$ cat src/rtl/gpio_pad_bus_master_if.sv
// Host request/response and pad-vector signals of the pad-side bus master.
// The master modport is the RTL side; the slave modport is the host/pad side.
interface gpio_pad_bus_master_if;
    logic [15:0] io_in;
    logic [15:0] io_out;
    logic [15:0] io_oeb;
    logic        req_valid;
    logic        req_ready;
    logic        req_we;
    logic [7:0]  req_wdata;
    logic        rsp_valid;
    logic [7:0]  rsp_rdata;
    logic        rsp_err;

    modport master (
        input  io_in,
        output io_out,
        output io_oeb,
        input  req_valid,
        output req_ready,
        input  req_we,
        input  req_wdata,
        output rsp_valid,
        output rsp_rdata,
        output rsp_err
    );

    modport slave (
        output io_in,
        input  io_out,
        input  io_oeb,
        output req_valid,
        input  req_ready,
        output req_we,
        output req_wdata,
        input  rsp_valid,
        input  rsp_rdata,
        input  rsp_err
    );
endinterface

$ cat src/rtl/gpio_pad_bus_master.sv
// Pad-side master: turns single host byte requests into a strobe/ack
// four-phase handshake on a half-duplex 8-bit pad bus, with turnaround and timeout.
module gpio_pad_bus_master #(
    parameter int unsigned TURN_CYCLES = 2,
    parameter int unsigned TIMEOUT     = 255,
    parameter int unsigned SYNC_STAGES = 2
) (
    input  logic                   wb_clk_i,
    input  logic                   rst_n,
    gpio_pad_bus_master_if.master  bus
);

    typedef enum logic [2:0] {
        IDLE    = 3'd0,
        W_SETUP = 3'd1,
        W_STRB  = 3'd2,
        W_HOLD  = 3'd3,
        TURN    = 3'd4,
        R_STRB  = 3'd5,
        R_HOLD  = 3'd6
    } state_t;

    state_t                        r_state;
    state_t                        w_next;
    logic [SYNC_STAGES-1:0][8:0]   r_sync;
    logic [7:0]                    r_cnt;
    logic [7:0]                    r_wdata;
    logic [7:0]                    r_rdata;
    logic                          r_rnw;
    logic                          r_ready_en;

    logic                          w_ack_s;
    logic [7:0]                    w_data_s;
    logic                          w_accept;
    logic                          w_tmo;
    logic                          w_turn_done;
    logic                          w_rsp_valid;
    logic                          w_rsp_err;
    logic                          w_rd_tmo;
    logic                          w_drive;
    logic                          w_strb;

    // ack and data share one synchroniser chain so data is coherent with ack
    always_ff @(posedge wb_clk_i or negedge rst_n) begin
        if (!rst_n) begin
            r_sync <= '0;
        end else begin
            r_sync[0] <= {bus.io_in[10], bus.io_in[7:0]};
            for (int unsigned i = 1; i < SYNC_STAGES; i++) begin
                r_sync[i] <= r_sync[i-1];
            end
        end
    end

    assign w_ack_s     = r_sync[SYNC_STAGES-1][8];
    assign w_data_s    = r_sync[SYNC_STAGES-1][7:0];
    assign w_accept    = (r_state == IDLE) && r_ready_en && bus.req_valid;
    assign w_tmo       = (r_cnt == 8'(TIMEOUT - 1));
    assign w_turn_done = (r_cnt == 8'(TURN_CYCLES - 1));

    always_ff @(posedge wb_clk_i or negedge rst_n) begin
        if (!rst_n) begin
            r_state <= IDLE;
        end else begin
            r_state <= w_next;
        end
    end

    // Timeout fires on the cycle whose increment would reach TIMEOUT, so a
    // silent device sees strb for exactly TIMEOUT cycles.
    always_comb begin
        w_next      = r_state;
        w_rsp_valid = 1'b0;
        w_rsp_err   = 1'b0;
        w_rd_tmo    = 1'b0;
        unique case (r_state)
            IDLE: begin
                if (w_accept) begin
                    w_next = bus.req_we ? W_SETUP : R_STRB;
                end
            end
            W_SETUP: w_next = W_STRB;
            W_STRB: begin
                if (w_ack_s) begin
                    w_next = W_HOLD;
                end else if (w_tmo) begin
                    w_next      = TURN;
                    w_rsp_valid = 1'b1;
                    w_rsp_err   = 1'b1;
                end
            end
            W_HOLD: begin
                if (!w_ack_s) begin
                    w_next      = TURN;
                    w_rsp_valid = 1'b1;
                end else if (w_tmo) begin
                    w_next      = TURN;
                    w_rsp_valid = 1'b1;
                    w_rsp_err   = 1'b1;
                end
            end
            TURN: begin
                if (w_turn_done) begin
                    w_next = IDLE;
                end
            end
            R_STRB: begin
                if (w_ack_s) begin
                    w_next = R_HOLD;
                end else if (w_tmo) begin
                    w_next      = IDLE;
                    w_rsp_valid = 1'b1;
                    w_rsp_err   = 1'b1;
                    w_rd_tmo    = 1'b1;
                end
            end
            R_HOLD: begin
                if (!w_ack_s) begin
                    w_next      = IDLE;
                    w_rsp_valid = 1'b1;
                end else if (w_tmo) begin
                    w_next      = IDLE;
                    w_rsp_valid = 1'b1;
                    w_rsp_err   = 1'b1;
                    w_rd_tmo    = 1'b1;
                end
            end
            default: w_next = IDLE;
        endcase
    end

    always_ff @(posedge wb_clk_i or negedge rst_n) begin
        if (!rst_n) begin
            r_cnt      <= '0;
            r_wdata    <= '0;
            r_rdata    <= '0;
            r_rnw      <= 1'b0;
            r_ready_en <= 1'b0;
        end else begin
            r_ready_en <= 1'b1;
            if (r_state == IDLE || w_next != r_state) begin
                r_cnt <= '0;
            end else begin
                r_cnt <= r_cnt + 8'd1;
            end
            if (w_accept) begin
                r_wdata <= bus.req_wdata;
                r_rnw   <= ~bus.req_we;
            end
            if (r_state == R_STRB && w_ack_s) begin
                r_rdata <= w_data_s;
            end else if (w_rd_tmo) begin
                r_rdata <= '0;
            end
        end
    end

    assign w_drive = (r_state == W_SETUP) || (r_state == W_STRB) || (r_state == W_HOLD);
    assign w_strb  = (r_state == W_STRB) || (r_state == R_STRB);

    always_comb begin
        bus.io_out        = '0;
        bus.io_out[7:0]   = w_drive ? r_wdata : 8'h00;
        bus.io_out[8]     = w_strb;
        bus.io_out[9]     = r_rnw;
        bus.io_oeb        = {8'hFC, (w_drive ? 8'h00 : 8'hFF)};
        bus.req_ready     = r_ready_en && (r_state == IDLE);
        bus.rsp_valid     = w_rsp_valid;
        bus.rsp_err       = w_rsp_err;
        bus.rsp_rdata     = w_rd_tmo ? 8'h00 : r_rdata;
    end

endmodule

$ cat src/flat_wrapper.sv
// flat-port wrapper written by rule: the top's interface ports become plain ports
module gpio_pad_bus_master_flat 
#(
    parameter int unsigned TURN_CYCLES = 2,
    parameter int unsigned TIMEOUT     = 255,
    parameter int unsigned SYNC_STAGES = 2
)
  (wb_clk_i, rst_n, bus_io_in, bus_io_out, bus_io_oeb, bus_req_valid, bus_req_ready, bus_req_we, bus_req_wdata, bus_rsp_valid, bus_rsp_rdata, bus_rsp_err);
  gpio_pad_bus_master_if bus_i ();
  input  logic wb_clk_i;
  input  logic rst_n;
  input wire logic [$bits(bus_i.io_in)-1:0] bus_io_in;
  output wire logic [$bits(bus_i.io_out)-1:0] bus_io_out;
  output wire logic [$bits(bus_i.io_oeb)-1:0] bus_io_oeb;
  input wire logic [$bits(bus_i.req_valid)-1:0] bus_req_valid;
  output wire logic [$bits(bus_i.req_ready)-1:0] bus_req_ready;
  input wire logic [$bits(bus_i.req_we)-1:0] bus_req_we;
  input wire logic [$bits(bus_i.req_wdata)-1:0] bus_req_wdata;
  output wire logic [$bits(bus_i.rsp_valid)-1:0] bus_rsp_valid;
  output wire logic [$bits(bus_i.rsp_rdata)-1:0] bus_rsp_rdata;
  output wire logic [$bits(bus_i.rsp_err)-1:0] bus_rsp_err;
  assign bus_i.io_in = bus_io_in;
  assign bus_io_out = bus_i.io_out;
  assign bus_io_oeb = bus_i.io_oeb;
  assign bus_i.req_valid = bus_req_valid;
  assign bus_req_ready = bus_i.req_ready;
  assign bus_i.req_we = bus_req_we;
  assign bus_i.req_wdata = bus_req_wdata;
  assign bus_rsp_valid = bus_i.rsp_valid;
  assign bus_rsp_rdata = bus_i.rsp_rdata;
  assign bus_rsp_err = bus_i.rsp_err;
  gpio_pad_bus_master #(.TURN_CYCLES(TURN_CYCLES), .TIMEOUT(TIMEOUT), .SYNC_STAGES(SYNC_STAGES)) u_core (.wb_clk_i(wb_clk_i), .rst_n(rst_n), .bus(bus_i));
endmodule
$ cat config.mk
export PLATFORM = asap7
export DESIGN_NAME = gpio_pad_bus_master_flat
export DESIGN_NICKNAME = d
export VERILOG_FILES = /design/src/rtl/gpio_pad_bus_master_if.sv /design/src/rtl/gpio_pad_bus_master.sv /design/src/flat_wrapper.sv
export SDC_FILE = /design/constraint.sdc
export NUM_CORES = 1
export LEC_CHECK = 0
export BUFFER_PORTS_ARGS = -buffer_cell BUFx2_ASAP7_75t_R
export CORE_ASPECT_RATIO = 0.5
export CORE_MARGIN = 1.2
export CORE_UTILIZATION = 30
export CORNER = WC
export CTS_CLUSTER_SIZE = 30
export DETAILED_ROUTE_END_ITERATION = 10
export PLACE_DENSITY = 0.61
export SLEW_MARGIN = 20
export SYNTH_ARGS = -nofsm -noshare
export SYNTH_HDL_FRONTEND = slang
export SYNTH_SLANG_ARGS = --single-unit
$ cat constraint.sdc
# times in ps, capacitances in fF
create_clock -name wb_clk_i -period 576 [get_ports wb_clk_i]
set_input_delay 86.4 -clock wb_clk_i [delete_from_list [all_inputs] [get_ports wb_clk_i]]
set_output_delay 86.4 -clock wb_clk_i [all_outputs]
set_load 5 [all_outputs]
==> results.cfg, run 1 <==
[synth]
netlist_instances = 227
seq_area_frac_synth = 0.512
synth_area_leaders = DFFASRHQNx1 (51%), BUFx2 (5.7%), NOR2x1 (5.0%)
yosys_register_bits = 47
synth.avg_cell_area_um2 = 0.153
synth_top_cell_by_area = DFFASRHQNx1
yosysUniqueCellTypes = 37
yosys.cell_count.top_type = DFFASRHQNx1
ys.flop_type = DFFASRHQNx1
synthArstFlopShare = 1.00
synth_common_cells = DFFASRHQNx1 (47), BUFx2 (27), NOR2x1 (20)
yosysWarnings = 1
synth_top_area_frac = 0.512
syn_area_um2 = 34.8

[place]
portBuffers = 49
dp_hpwl_um = 461
gp_congestion = 0.532
placed_area_um2 = 40.5

[critical_path]
r2r-end = u_core.r_cnt[3]$_DFF_PN0_
r2r_start = u_core.r_state[0]$_DFF_PN0_
cp_data_arrival_time_ps = 466
cp-end-kind = output port
worst-path-max-fanout = 7
cp_data_required_time_ps = 490
critPathKind = flop to output port
critPathLaunch = u_core.r_cnt[7]$_DFF_PN0_
r2r_slack_ps = 130
reg2reg_depth = 7
cp-start-kind = flop

[pwr]
power_leakage_nw = 409
powerDensity_nw_per_um2 = 7990
ir_drop_mv = 3.31

[routing]
route.vias.total = 2257
first_pass_iters = 4
drtIter0Drc = 50
ant_nets = 0
routed_wl_um = 613
drc = 0
vias_per_cell = 5.69
post_drt_wl_per_cell_um = 1.54

[sta]
fin_tns_setup_ps = 0
fin_crit_sh = 0.959
fmax_ghz = 1.81
rsz0062_at_grt = false
slew_headroom = 0.296
skew_ps = 5.44
tightest_slew_ps = 225
period_needed_ps = 552
slew_violations = 0
setup_viol = 0
finalHoldViolCount = 0

[final_layout]
drive_gt1_frac = 0.420
seqCellArea_um2 = 17.8
design_area_um2 = 43.1
nets = 370
synthToLayoutAreaGrowth_pct = 23.7
fin_util = 0.389
n_antenna_cell = 0
fillers = 525
multi_input_area_um2 = 13.2

[clock_network]
clkTransAtPathRegs_ps = 39
clkLatencyLatePin_ps = 81
cts_max_path_buffers = 2
cts_tree = done
cts_buffers = 5
clock-sinks = 47
root_buffer = BUFx4
htreeDepth = 2

[hold_path]
hold_path_end = u_core.r_sync[3]$_DFF_PN0_
hp-class = primary input to flop
min_path_cells = 2
hold_start = bus_io_in[3]

[global_routing]
grt_pass1_wl_um = 980
grt_usage = 0.0421
grt_pass1_vias = 2211
grt_max_degree = 36
overflow = 0

[die]
core_um2 = 111
num_io_pins = 71
dieArea_um2 = 177
die_h_um = 10.0
start_util = 0.315
die_w_um = 17.6
num_rows = 27

[job]
max_cap_viol_count = 0

[status]
status = finished clean
[kinds of logic after synthesis]
family / count (synthesis) / share of synthesized area
other: 2 / 0.00251
AO/OA/AOI/OAI: 37 / 0.118
XOR/XNOR: 4 / 0.0184
AND/OR/NAND/NOR: 83 / 0.238
adder cells (fa/ha/maj): 1 / 0.00377
buffers and inverters: 53 / 0.107
flip-flops: 47 / 0.512
[final cells by class]
| cell class | instances | share of cell area |
|---|---|---|
| Multi-Input combinational cell | 125 | 0.307 |
| Clock inverter | 2 | 0.00339 |
| Tap cell | 54 | 0.0366 |
| Inverter | 20 | 0.0213 |
| Tie cell | 62 | 0.0630 |
| Clock buffer | 6 | 0.0135 |
| Timing Repair Buffer | 81 | 0.141 |
| Sequential cell | 47 | 0.414 |
[critical path: stages (launching register included)]
cell         delay (ps)
DFFASRHQNx1         114
NOR2x1               32
AND5x2               76
BUFx3                37
OA21x2               30
OA21x2               30
AO21x1               23
BUFx2                41
[power breakdown]
group / total [mW] / internal (mW) / leakage (nW) / switching (mW)
combinational: 0.201 / 0.0831 / 286 / 0.118
sequential: 0.105 / 0.0910 / 112 / 0.0135
clock: 0.0382 / 0.0148 / 11.3 / 0.0234
[per-layer routing]
layer / global-route usage / wire length (um) / vias to the layer above
M1: - / - / 883
M2: 0.0844 / 218 / 1209
M3: 0.0876 / 305 / 127
M4: 0.0141 / 54 / 38
M5: 0.0188 / 34 / 0
M6: 0 / 0 / 0
M7: 0 / 0 / -
[what timing repair did]
action | in CTS | in global routing
setup endpoints to repair | 8 | 16
cloned | 0 | 0
endpoints found under the hold margin | 9 | 0
hold buffers | 9 | 0
setup buffers | 2 | 11
pin swaps | 1 | 1
gates resized for setup | 0 | 1
[cell usage in the layout (no fill, tap or decap), types with 3 or more instances in the layout]
master,netlist,routed
AND3x2,5,5
INVx1,19,19
NAND2x1,18,17
AND2x2,3,3
XOR2x2,4,4
OR3x1,6,6
BUFx2,27,78
AO21x2,8,8
TIELOx1,1,8
OA21x2,15,15
AND3x1,8,8
AO21x1,5,5
OR4x1,4,4
OR2x2,3,3
NOR2x1,20,20
NOR2x2,8,8
DFFASRHQNx1,47,47
TIEHIx1,1,54
BUFx4,0,5
[metrics by stage]
stage | power (mW) | std cells | hold WS, ps | worst slack [ps]
3_3_place_gp | 0.301 | 367 | 67.2 | 69.3
5_1_grt | 0.357 | 397 | 21.5 | 7.44
3_5_place_dp | 0.303 | 367 | 67.8 | 65.2
2_1_floorplan | 0.272 | 287 | 58.2 | 116
6_report | 0.344 | 397 | 25.7 | 23.5
4_1_cts | 0.342 | 386 | 24.4 | 0.106
[worst max-delay path by stage]
stage,to,slack (ps),depth (start not counted)
after CTS,bus_rsp_rdata[5],0.1,6
after detailed placement,bus_rsp_rdata[5],65,5
after floorplan,bus_io_out[0],116,3
final,bus_rsp_valid,24,7
after global routing,bus_rsp_rdata[5],7,6
after global placement,bus_rsp_rdata[5],69,5
[flip-flops by register name, indices dropped and copies added, names as in the netlist]
name and flops:
u_core.r_rnw 1, u_core.r_ready_en 1, u_core.r_sync 18, u_core.r_rdata 8, u_core.r_cnt 8, u_core.r_state 3
u_core.r_wdata 8
Note: power is estimated with default switching activity, not from simulation.
==> run 2, diff against run 1 <==
PLACE_DENSITY = 0.62   (was 0.61)
clock period = 490 ps   (was 576 ps; I/O delays follow)
==> run 2 against run 1 <==
Against the previous run: the flow now finishes with violations (negative setup slack); core utilization rose by 1.7 points; routed wire length rose by 6.7%; worst hold slack got worse by 14 ps; critical path depth did not move; sequential share of layout area fell by 1.7 points; die area did not move; combinational power rose by 27%; clock skew rose by 0.26 ps; register-to-register slack got worse by 100 ps; critical endpoint unchanged; largest power group unchanged.
==> results.cfg, run 2 (same netlist as run 1, synthesis figures left out) <==
[sta]
period_needed_ps = 515
skew_ps = 5.70
fmax_ghz = 1.94
setup_viol = 18
tightest_slew_ps = 194
fin_crit_sh = 1.05
rsz0062_at_grt = true
fin_ws_ps = -25.1
slew_violations = 0
slew_headroom = 0.393
finalHoldViolCount = 0

[critical_path]
slowest_stage = DFFASRHQNx1
critPathLaunch = u_core.r_cnt[3]$_DFF_PN0_
reg2reg_depth = 7
path_cells = NOR2x1 -> AND5x2 -> BUFx6f -> OA21x2 -> OA21x2 -> AO21x1 -> BUFx3
r2r_slack_ps = 30
r2r_start = u_core.r_cnt[3]$_DFF_PN0_
endpoint = bus_rsp_valid
cp-end-kind = output port
crit_top_cell = OA21x2
r2r-end = u_core.r_cnt[7]$_DFF_PN0_
cp-start-kind = flop
cp_data_required_time_ps = 417
critPathKind = flop to output port
slowest_delay_ps = 103
crit_buf_inv = 2
cp_data_arrival_time_ps = 442
worst-path-max-fanout = 5
crit_family = simple AND/OR/NAND/NOR gates
path_depth = 7

[final_layout]
nets = 381
synthToLayoutAreaGrowth_pct = 29.2
drive_gt1_frac = 0.441
multi_input_area_um2 = 13.2
largest-register = u_core.r_sync
largest_reg_flops = 18
fillers = 543
fin_util = 0.406
seqCellArea_um2 = 17.8
mostFrequentLayoutCells = BUFx2 (77), TIEHIx1 (54), DFFASRHQNx1 (47)
design_area_um2 = 45.0
layout.cells.most_common = BUFx2
n_antenna_cell = 0

[routing]
drtIter0Drc = 83
post_drt_wl_per_cell_um = 1.60
routed_wl_um = 654
ant_nets = 0
vias_per_cell = 5.81
first_pass_iters = 3
drc = 0
route.vias.total = 2371

[pwr]
p_sw_mw = 0.187
power_leakage_nw = 466
powerDensity_nw_per_um2 = 9640
combPwrFrac = 0.591
ir_drop_mv = 3.06
clkPwrFrac = 0.120
power_frac_seq = 0.289
swShare = 0.433
p_int_mw = 0.245

[place]
dp_hpwl_um = 490
gp_congestion = 0.520
placed_area_um2 = 40.9
portBuffers = 49
dpl_worst_slack_ps = 12.4

[global_routing]
grt_max_degree = 30
grt_pass1_vias = 2382
grt_pass1_wl_um = 1060
overflow = 0
grt_usage = 0.0464

[clock_network]
clock-sinks = 47
cts_tree = done
htreeDepth = 2
clkLatencyLatePin_ps = 83
root_buffer = BUFx4
cts_buffers = 5
clkTransAtPathRegs_ps = 40
cts_max_path_buffers = 2

[die]
num_rows = 27
dieArea_um2 = 177
die_h_um = 10.0
start_util = 0.315
core_um2 = 111
die_w_um = 17.6
num_io_pins = 71

[hold_path]
min_path_cells = 2
hold_start = bus_io_in[7]
hp-class = primary input to flop

[job]
max_cap_viol_count = 0

[status]
violations = negative setup slack
status = finished, violations left
run 2: what timing repair did:
| action | CTS | global route |
|---|---|---|
| pin swaps | 7 | 5 |
| setup buffers | 13 | 5 |
| hold buffers | 9 | 0 |
| gates resized for setup | 35 | 0 |
| endpoints found under the setup margin | 27 | 10 |
| hold endpoints to repair | 9 | 0 |
run 2: routing by layer:
metal,wire length [um],global-route usage,share of wire
M7,0,0,0
M6,0,0,0
M5,35,0.0205,0.054
M4,63,0.0190,0.096
M3,329,0.0962,0.50
M2,225,0.0906,0.34
run 2: per-stage QoR:
step                TNS, ps  std cells  total power, mW  hold WS, ps
floorplan                 0        287            0.319         45.3
global placement          0        373            0.355         67.5
detailed placement        0        373            0.359         68.1
CTS                    -206        403            0.434         10.2
global route           -484        408            0.449         6.99
finish                 -213        408            0.433         12.2
run 2: area by class of cell:
class	instances	area share
Inverter	20	0.0208
Sequential cell	47	0.396
Clock buffer	7	0.0175
Multi-Input combinational cell	125	0.294
Timing Repair Buffer	92	0.174
Tap cell	54	0.0350
Clock inverter	1	0.00195
Tie cell	62	0.0603
run 2: power by group through the flow:
stage	Combinational [mW]	Clock [mW]	Sequential, mW
finish	0.256	0.0519	0.125
global route	0.267	0.0555	0.127
CTS	0.255	0.0529	0.126
detailed placement	0.230	0	0.129
global placement	0.227	0	0.129
floorplan	0.194	0	0.125
run 2: worst min path at each step:
stage / to / slack [ps]
after floorplan: u_core.r_cnt[0]$_DFF_PN0_ / 45
after global placement: u_core.r_sync[9]$_DFF_PN0_ / 67
after detailed placement: u_core.r_sync[17]$_DFF_PN0_ / 68
after CTS: u_core.r_sync[0]$_DFF_PN0_ / 10
after global routing: u_core.r_sync[2]$_DFF_PN0_ / 7
final: u_core.r_sync[7]$_DFF_PN0_ / 12
==> run 3, diff against run 2 <==
ABC_AREA = 1   (was not set)
==> run 3 against run 2 <==
Against the previous run: the run still ends with negative setup slack unresolved; critical path type unchanged; setup slack better by 11 ps; clock skew is 0.39 ps lower; die area is 3.4% higher; sequential share of layout area is 1.5 points lower; maximum frequency is 2.2% higher; largest power group unchanged; critical path depth is 1 higher; total power is 7.3% lower; final cell count is 5.1% higher.
==> results.cfg, run 3 <==
[final_layout]
n_antenna_cell = 0
mostFrequentLayoutCells = BUFx2 (73), TIEHIx1 (54), DFFASRHQNx1 (47)
largest-register = u_core.r_sync
synthToLayoutAreaGrowth_pct = 28.8
fillers = 585
design_area_um2 = 46.7
largest_reg_flops = 18
layout.cells.most_common = BUFx2
drive_gt1_frac = 0.378
nets = 400

[sta]
tightest_slew_ps = 149
skew_ps = 5.32
slew_violations = 0
fmax_ghz = 1.98
rsz0062_at_grt = true
fin_crit_sh = 1.03
slew_headroom = 0.535
setup_viol = 12
finalHoldViolCount = 0
fin_ws_ps = -14.0
period_needed_ps = 504

[synth]
yosysUniqueCellTypes = 29
synth_top_area_frac = 0.491
synthArstFlopShare = 1.00
ys.flop_type = DFFASRHQNx1
syn_area_um2 = 36.3
synth_area_leaders = DFFASRHQNx1 (49%), NOR2x1 (7.0%), NAND2x1 (6.0%)
netlist_instances = 240
synth.avg_cell_area_um2 = 0.151
yosysWarnings = 1
yosys_register_bits = 47
synth_top_cell_by_area = DFFASRHQNx1
seq_area_frac_synth = 0.491
synth_common_cells = DFFASRHQNx1 (47), NOR2x1 (29), BUFx2 (28)
yosys.cell_count.top_type = DFFASRHQNx1

[die]
core_um2 = 117
start_util = 0.309
die_w_um = 17.9
die_h_um = 10.2
num_io_pins = 71
dieArea_um2 = 183
num_rows = 28

[global_routing]
grt_max_degree = 27
overflow = 0
grt_pass1_wl_um = 998
grt_pass1_vias = 2292
grt_usage = 0.0427

[place]
placed_area_um2 = 42.4
gp_congestion = 0.517
dp_hpwl_um = 459
portBuffers = 49
dpl_worst_slack_ps = 30.2

[routing]
vias_per_cell = 5.27
route.vias.total = 2261
drc = 0
first_pass_iters = 3
routed_wl_um = 614
drtIter0Drc = 32
post_drt_wl_per_cell_um = 1.43
ant_nets = 0

[clock_network]
htreeDepth = 2
clkTransAtPathRegs_ps = 43
cts_max_path_buffers = 2
cts_buffers = 5
cts_tree = done
root_buffer = BUFx4
clkLatencyLatePin_ps = 85
clock-sinks = 47

[status]
violations = negative setup slack
status = finished, violations left

[pwr]
power_leakage_nw = 462
ir_drop_mv = 2.09
powerDensity_nw_per_um2 = 8600

[critical_path]
cp_data_required_time_ps = 417
worst-path-max-fanout = 4
r2r-end = u_core.r_cnt[3]$_DFF_PN0_
critPathKind = flop to output port
cp-start-kind = flop
cp_data_arrival_time_ps = 430
r2r_start = u_core.r_state[1]$_DFF_PN0_
cp-end-kind = output port
reg2reg_depth = 8
r2r_slack_ps = 35

[hold_path]
hp-class = primary input to async pin

[job]
max_cap_viol_count = 0
-- run 3: cell count changes after synthesis, moves of 7 or more --
cell and change:
AOI21x1 +14, OA21x2 -7, NOR3x1 +13, NAND2x1 +7, NOR2x1 +9, AO21x2 -8, NOR2x2 -8
-- run 3: area by class of cell --
| type | count | area (um^2) | share of cell area |
|---|---|---|---|
| clock buffer | 5 | 0.510 | 0.0109 |
| tap | 56 | 1.63 | 0.0350 |
| clock inverter | 3 | 0.481 | 0.0103 |
| sequential | 47 | 17.8 | 0.382 |
| timing repair buffer | 99 | 7.80 | 0.167 |
| tie | 62 | 2.71 | 0.0581 |
| multi-input combinational | 132 | 14.5 | 0.310 |
| inverter | 25 | 1.25 | 0.0269 |
-- run 3: logic make-up after synthesis --
group	share of synthesized area
and+or+nand+nor	0.243
xor gates and xnor gates	0.0265
AOI/OAI and AO/OA	0.124
buffers and inverters	0.113
other	0.00241
DFF	0.491
-- run 3: power breakdown --
part	total (mW)	switching [mW]	internal [mW]
Clock	0.0484	0.0311	0.0173
Sequential	0.119	0.0142	0.105
Combinational	0.234	0.140	0.0933
-- run 3: through the flow --
stage | hold WS, ps | TNS [ps] | power, mW | utilization | cells
6_report | 0.626 | -82.9 | 0.401 | 0.398 | 429
5_1_grt | 2.67 | -507 | 0.418 | 0.398 | 429
4_1_cts | 2.06 | -90.3 | 0.397 | 0.392 | 420
3_5_place_dp | 68.4 | 0 | 0.326 | 0.361 | 386
3_3_place_gp | 68.0 | 0 | 0.325 | 0.361 | 386
2_1_floorplan | 45.3 | 0 | 0.298 | - | 300
-- run 3: worst max-delay path: stages (launching register included) --
cell         delay [ps]
DFFASRHQNx1         128
INVx2                34
NOR3x2               32
NOR2x1               25
INVx1                21
AND3x1               29
INVx2                17
OAI21x1              18
BUFx3                39
-- run 3: worst max-delay path by stage --
stage / from / endpoint / slack, ps / cells past startpoint
floorplan: u_core.r_cnt[0]$_DFF_PN0_ / bus_rsp_err / 61 / 8
global placement: u_core.r_state[2]$_DFF_PN0_ / u_core.r_cnt[0]$_DFF_PN0_ / 28 / 9
detailed placement: u_core.r_state[2]$_DFF_PN0_ / u_core.r_cnt[0]$_DFF_PN0_ / 30 / 9
CTS: u_core.r_state[1]$_DFF_PN0_ / bus_rsp_rdata[1] / -11 / 5
global route: u_core.r_state[1]$_DFF_PN0_ / bus_rsp_err / -34 / 8
finish: u_core.r_state[1]$_DFF_PN0_ / bus_rsp_err / -14 / 8
-- run 3: timing repair --
| action | in CTS | in global routing |
|---|---|---|
| hold endpoints to repair | 9 | 0 |
| setup buffers | 16 | 9 |
| endpoints found under the setup margin | 26 | 26 |
| hold buffers | 9 | 0 |
| cloned | 1 | 0 |
| resized for setup | 30 | 3 |
| pin swaps | 8 | 6 |
-- run 3: per-layer routing --
layer	global-route usage	vias to the layer above	wire length, um
M1	-	924	-
M2	0.0791	1186	218
M3	0.0910	98	302
M4	0.0185	53	48
M5	0.0197	0	45
M6	0	0	0
M7	0	-	0
